**src/rtl/rv32_alu_arb_pkg.sv**
```systemverilog
// rv32_alu_arb_pkg: shared types and constants for the ALU arbiter and its response FIFO.
// ALU op encodings mirror the rv32_alu decoder (funct3 order).
package rv32_alu_arb_pkg;
  localparam logic [3:0] RV32_ALU_OP_ADD_SUB = 4'd0;
  localparam logic [3:0] RV32_ALU_OP_SLL     = 4'd1;
  localparam logic [3:0] RV32_ALU_OP_SLT     = 4'd2;
  localparam logic [3:0] RV32_ALU_OP_SLTU    = 4'd3;
  localparam logic [3:0] RV32_ALU_OP_XOR     = 4'd4;
  localparam logic [3:0] RV32_ALU_OP_SRL_SRA = 4'd5;
  localparam logic [3:0] RV32_ALU_OP_OR      = 4'd6;
  localparam logic [3:0] RV32_ALU_OP_AND     = 4'd7;

  localparam logic RV32_ALU_REQ_EXEC = 1'b0;
  localparam logic RV32_ALU_REQ_AUX  = 1'b1;

  localparam int RV32_ALU_TAG_W = 4;

  typedef struct packed {
    logic [3:0]  op;
    logic        sub_sra;
    logic        src1;
    logic        src2;
    logic [31:0] pc;
    logic [31:0] rs1;
    logic [31:0] rs2;
    logic [31:0] imm;
  } alu_req_t;

  typedef struct packed {
    logic                      id;
    logic [RV32_ALU_TAG_W-1:0] tag;
    logic [31:0]               result;
  } alu_resp_t;
endpackage

```
**src/rtl/rv32_alu_resp_fifo.sv**
```systemverilog
// rv32_alu_resp_fifo: small in-order response queue with synchronous clear.
module rv32_alu_resp_fifo #(
  parameter int  DEPTH = 2,
  parameter type T     = logic [31:0]
) (
  input  logic                       clk,
  input  logic                       rst_n,
  input  logic                       clear_i,
  input  logic                       push_i,
  input  logic                       pop_i,
  input  T                           wdata_i,
  output T                           head_o,
  output logic [$clog2(DEPTH+1)-1:0] count_o
);
  localparam int PW = $clog2(DEPTH);
  localparam int CW = $clog2(DEPTH+1);

  T mem_q [DEPTH];
  logic [PW-1:0] wr_q, rd_q;
  logic [CW-1:0] count_q;

  // Pointers wrap explicitly so non-power-of-two depths work.
  function automatic logic [PW-1:0] nxt(input logic [PW-1:0] p);
    return (p == PW'(DEPTH-1)) ? '0 : p + 1'b1;
  endfunction

  always_ff @(posedge clk or negedge rst_n) begin
    if (!rst_n) begin
      wr_q    <= '0;
      rd_q    <= '0;
      count_q <= '0;
    end else if (clear_i) begin
      wr_q    <= '0;
      rd_q    <= '0;
      count_q <= '0;
    end else begin
      if (push_i) wr_q <= nxt(wr_q);
      if (pop_i) rd_q <= nxt(rd_q);
      count_q <= count_q + CW'(push_i) - CW'(pop_i);
    end
  end

  always_ff @(posedge clk) begin
    if (push_i && !clear_i) mem_q[wr_q] <= wdata_i;
  end

  assign head_o  = mem_q[rd_q];
  assign count_o = count_q;
endmodule

```
**src/rtl/rv32_alu_arbiter.sv**
```systemverilog
// rv32_alu_arbiter: round-robin sharing of one registered ALU between execute and aux,
// returning results in issue order through a response FIFO.
module rv32_alu_arbiter
  import rv32_alu_arb_pkg::*;
#(
  parameter int RESP_DEPTH = 2,
  parameter int TAG_W      = 4
) (
  input  logic                  clk,
  input  logic                  rst_n,
  input  logic                  flush_in,
  input  logic [1:0]            req_valid_in,
  output logic [1:0]            req_ready_out,
  input  logic [1:0][3:0]       req_op_in,
  input  logic [1:0]            req_sub_sra_in,
  input  logic [1:0]            req_src1_in,
  input  logic [1:0]            req_src2_in,
  input  logic [1:0][31:0]      req_pc_in,
  input  logic [1:0][31:0]      req_rs1_in,
  input  logic [1:0][31:0]      req_rs2_in,
  input  logic [1:0][31:0]      req_imm_in,
  input  logic [1:0][TAG_W-1:0] req_tag_in,
  output logic [3:0]            alu_op_out,
  output logic                  alu_sub_sra_out,
  output logic                  alu_src1_out,
  output logic                  alu_src2_out,
  output logic [31:0]           alu_pc_out,
  output logic [31:0]           alu_rs1_out,
  output logic [31:0]           alu_rs2_out,
  output logic [31:0]           alu_imm_out,
  input  logic [31:0]           alu_result_in,
  output logic                  resp_valid_out,
  input  logic                  resp_ready_in,
  output logic                  resp_id_out,
  output logic [TAG_W-1:0]      resp_tag_out,
  output logic [31:0]           resp_result_out
);
  localparam int CW = $clog2(RESP_DEPTH+1);

  typedef struct packed {
    logic             id;
    logic [TAG_W-1:0] tag;
    logic [31:0]      result;
  } resp_t;

  logic            inflight_q, inflight_d, last_q, last_d;
  logic [TAG_W:0]  pend_q, pend_d;
  logic            pop, space, gnt, gnt_id, sel, cap_push;
  logic [CW-1:0]   count;
  logic [CW:0]     occ;
  resp_t           head, wdata;
  alu_req_t        mux;

  // Occupancy counts the result already in the ALU pipe so capture never overflows.
  assign pop   = resp_valid_out & resp_ready_in;
  assign occ   = {1'b0, count} + (CW+1)'(inflight_q) - (CW+1)'(pop);
  assign space = occ < (CW+1)'(RESP_DEPTH);

  always_comb begin
    gnt           = |req_valid_in & space & ~flush_in;
    gnt_id        = &req_valid_in ? ~last_q : req_valid_in[1];
    req_ready_out = gnt ? (gnt_id ? 2'b10 : 2'b01) : 2'b00;
    inflight_d    = gnt;
    last_d        = gnt ? gnt_id : last_q;
    pend_d        = gnt ? {gnt_id, req_tag_in[gnt_id]} : pend_q;
    sel           = gnt & gnt_id;
  end

  assign mux = '{op: req_op_in[sel], sub_sra: req_sub_sra_in[sel], src1: req_src1_in[sel],
                 src2: req_src2_in[sel], pc: req_pc_in[sel], rs1: req_rs1_in[sel],
                 rs2: req_rs2_in[sel], imm: req_imm_in[sel]};

  assign alu_op_out      = mux.op;
  assign alu_sub_sra_out = mux.sub_sra;
  assign alu_src1_out    = mux.src1;
  assign alu_src2_out    = mux.src2;
  assign alu_pc_out      = mux.pc;
  assign alu_rs1_out     = mux.rs1;
  assign alu_rs2_out     = mux.rs2;
  assign alu_imm_out     = mux.imm;

  always_ff @(posedge clk or negedge rst_n) begin
    if (!rst_n) begin
      inflight_q <= 1'b0;
      last_q     <= 1'b1;
      pend_q     <= '0;
    end else begin
      inflight_q <= inflight_d;
      last_q     <= last_d;
      pend_q     <= pend_d;
    end
  end

  assign cap_push = inflight_q & ~flush_in;
  assign wdata    = '{id: pend_q[TAG_W], tag: pend_q[TAG_W-1:0], result: alu_result_in};

  rv32_alu_resp_fifo #(.DEPTH(RESP_DEPTH), .T(resp_t)) u_fifo (
    .clk     (clk),
    .rst_n   (rst_n),
    .clear_i (flush_in),
    .push_i  (cap_push),
    .pop_i   (pop),
    .wdata_i (wdata),
    .head_o  (head),
    .count_o (count)
  );

  assign resp_valid_out  = count != '0;
  assign resp_id_out     = head.id;
  assign resp_tag_out    = head.tag;
  assign resp_result_out = head.result;
endmodule

```
**config.mk**
```make
export PLATFORM = asap7
export DESIGN_NAME = rv32_alu_arbiter
export DESIGN_NICKNAME = d
export VERILOG_FILES = /design/src/rtl/rv32_alu_arb_pkg.sv /design/src/rtl/rv32_alu_resp_fifo.sv /design/src/rtl/rv32_alu_arbiter.sv
export SDC_FILE = /design/constraint.sdc
export NUM_CORES = 1
export LEC_CHECK = 0
export BUFFER_PORTS_ARGS = -buffer_cell BUFx2_ASAP7_75t_R
export CORE_AREA = 1 1 15.9 16.1
export CORNER = TC
export CTS_BUF_LIST = BUFx8_ASAP7_75t_R
export DETAILED_ROUTE_END_ITERATION = 8
export DIE_AREA = 0 0 16.9 17.1
export GPL_TIMING_DRIVEN = 0
export HOLD_SLACK_MARGIN = 15.0
export PLACE_DENSITY_LB_ADDON = 0.1
export SLEW_MARGIN = 20
export SYNTH_ARGS = -nofsm -noshare
export SYNTH_HDL_FRONTEND = slang
export SYNTH_HIERARCHICAL = 1
export SYNTH_MINIMUM_KEEP_SIZE = 0
export SYNTH_SLANG_ARGS = --single-unit
export TNS_END_PERCENT = 30
```
**constraint.sdc**
```tcl
# times in ps, capacitances in fF
create_clock -name clk -period 378 [get_ports clk]
set_input_delay 94.5 -clock clk [delete_from_list [all_inputs] [get_ports clk]]
set_output_delay 94.5 -clock clk [all_outputs]
set_load 5 [all_outputs]
```
==> flow_summary.json <==
{
  "ys_warn_count": 33,
  "design.die.area_um2": 289.0,
  "gp_congestion": 0.6476,
  "grt_max_degree": 16,
  "setup_slack_ps": -70.18,
  "clk_latency_ps": 54,
  "power.total_mw": 2.030,
  "syn-cell-area_um2": 92.76,
  "hold_path_class": "in2async",
  "seq_power_share_pct": 28.5,
  "drc_errors": 0,
  "drt_wl_total_mm": 3.765,
  "drv_cap": 0,
  "leakage_nw": 129.9,
  "synth_area_leaders": "DFFHQNx1 (23%), AND5x1 (17%), AO21x1 (15%), NOR2x1 (7.0%), AO21x2 (5.9%)",
  "final-setup-viol-count": 137,
  "slew_headroom_pct": 81.48,
  "slew_viol_final": 0,
  "place_area_um2": 132.1,
  "grt_use_total_pct": 15.24,
  "fillers": 1304,
  "cts.sinks": 85,
  "status": "finished with violations",
  "cp-start-kind": "flop",
  "area_growth_pct": 51.74,
  "cts_tree": "done",
  "end_kind": "primary output",
  "power-per-cell-area_nw_per_um2": 14420,
  "vdd_drop_max_v": 0.007304,
  "crit_arrival_ps": 354,
  "n_antenna_cell": 0,
  "worstPathRequired_ps": 284,
  "combPwrFrac_pct": 61.9,
  "power_frac_clock_pct": 9.6,
  "drive_above_1_share_pct": 57.08,
  "power_switching_mw": 0.8437,
  "syn_inst": 783,
  "timing.final.crit_period_ps": 448.2,
  "htreeDepth": 3,
  "internal_power_mw": 1.186,
  "synth_top_area_cell": "DFFHQNx1",
  "num_rows": 55,
  "synth_commonest_cells": "AO21x1 (159), AND5x1 (135), DFFHQNx1 (74), NOR2x1 (74), BUFx2 (59)",
  "die-width_um": 16.90,
  "dieHeight_um": 17.10,
  "async_flop_share_pct": 12.94,
  "numPortBuffers": 490,
  "drtIter0Drc": 207,
  "initial_core_util_pct": 42.06,
  "synth-seq-cells": 85,
  "clockBufferDepth": 2,
  "final_area_um2": 140.8,
  "yosys.cell_count.top_type": "AO21x1",
  "avgSynthCellArea_um2": 0.1185,
  "nets": 1625,
  "grt_overflow": 0,
  "violations": "negative setup slack",
  "cts_root_buf": "BUFx8",
  "grt_pass1_wl_mm": 5.544,
  "yosysTopAreaCellShare_pct": 23.26,
  "worstSetupPathType": "reg2out",
  "postRouteAntennaNets": 0,
  "clk_pin_slew_ps": 18,
  "cts_buffers": 9,
  "switching_share_pct": 41.57,
  "hold_viol": 0,
  "coreArea_um2": 220.5,
  "num_io_pins": 491,
  "yosysSeqAreaShare_pct": 27.76,
  "wl_per_cell_um": 2.644,
  "dr.pass1.iters": 5,
  "dp_hpwl_mm": 3.091,
  "crit_fanout": 10,
  "clock.fmax_ghz": 2.231,
  "rsz0062_at_grt": "yes",
  "via_per_inst": 7.296,
  "grt_pass1_vias": 9826,
  "synthDistinctLibCells": 30,
  "worstMarginPinSlew_ps": 59.26,
  "skew_ps": 2.961,
  "synth_top_flop_cell": "DFFHQNx1",
  "via_count": 10390,
  "post-route-period-util_pct": 118.6
}
==> per-stage QoR <==
stage / TNS, ps / hold slack [ps] / setup slack, ps / utilization [%] / std cells
after floorplan: 0 / 65.02 / 2.288 / - / 792
after global placement: -6133 / 66.49 / -56.03 / 59.89 / 1392
after detailed placement: -6222 / 66.54 / -57.40 / 59.89 / 1392
after CTS: -8383 / 39.69 / -69.28 / 63.60 / 1423
after global routing: -9922 / 37.98 / -79.59 / 63.83 / 1424
final: -8372 / 39.45 / -70.18 / 63.83 / 1424
==> flip-flops by register name, indices dropped and copies added, names as in the netlist <==
register        count
u_fifo/rd_q         1
u_fifo/mem_q       74
last_q              1
inflight_q          1
pend_q              5
u_fifo/wr_q         1
u_fifo/count_o      2
==> cell families (layout without fill, tap and decap cells) <==
group           Yosys count  after routing  share of synthesized area (%)
other cells               2             11                        0.09431
compound gates          271            271                          28.15
buf+inv                 154            676                          13.71
flops                    85             85                          27.76
xor+xnor                  4              4                         0.6916
simple gates            267            267                          29.60
==> cell usage in the layout (no fill, tap or decap), drive strengths merged <==
cell type  count
AO31           4
NOR2          74
OA21          45
AO221          1
OR2            1
DFFHQN        74
AND3           3
AOI221         1
TIEHI         11
BUF          614
INV           62
OA211          4
XNOR2          4
OR4            1
AND5         135
OAI21          3
AND4           1
DFFASRHQN     11
AO21         213
OR3            5
AND2           7
NAND2         40
==> layer usage <==
metal,vias to the layer above,GRT usage (%),wire [µm]
M7,-,0,1
M6,2,0,0
M5,4,10.46,436
M4,390,10.94,652
M3,1005,24.88,1468
M2,5051,30.30,1205
M1,3937,-,-
==> path summary, 6_finish.rpt <==
path	from	to	slack (ps)	cells after the start
worst min-delay path	rst_n	pend_q[2]	39	1
worst max register to register	u_fifo/count_o[0]	pend_q[4]	91	8
min in group clk	alu_result_in[23]	u_fifo/mem_q[1][23]	60	2
worst max-delay path	u_fifo/count_o[0]	alu_pc_out[15]	-70	8
max in group asynchronous	rst_n	last_q	302	1
worst min register to register	u_fifo/mem_q[0][31]	u_fifo/mem_q[0][31]	67	2
==> power by group through the flow <==
stage	logic, mW	registers, mW	clock network (mW)
after detailed placement	1.19	0.591	0
final	1.26	0.579	0.194
after floorplan	0.898	0.584	0
after global placement	1.19	0.589	0
after global routing	1.30	0.587	0.203
after CTS	1.25	0.580	0.195
==> final cells by class <==
cell class	instances	area [µm²]	share of cell area, %
tie cells	11	0.4811	0.3418
inverters	55	2.508	1.782
multi-input cells	542	54.73	38.89
clock buffers	9	1.575	1.119
repair buffers	506	39.56	28.10
plain buffers	99	12.32	8.753
well taps	110	3.208	2.279
clock inverters	7	0.6269	0.4454
flip-flops and latches	85	25.75	18.29
==> repair_timing <==
item,CTS,global route
gates cloned,6,1
pin swaps,6,8
hold buffers,0,0
setup buffers,9,0
gates resized for setup,198,6
endpoints found under the setup margin,137,148
==> worst max-delay path, cell delays in order, from the launching register on <==
cell         delay, ps
DFFASRHQNx1         66
INVx2               19
NOR2x1              16
AO221x1             36
OR4x1               49
BUFx6f              31
BUFx6f              23
AO21x1              28
BUFx3               28
Power figures use the tool's default switching activity.
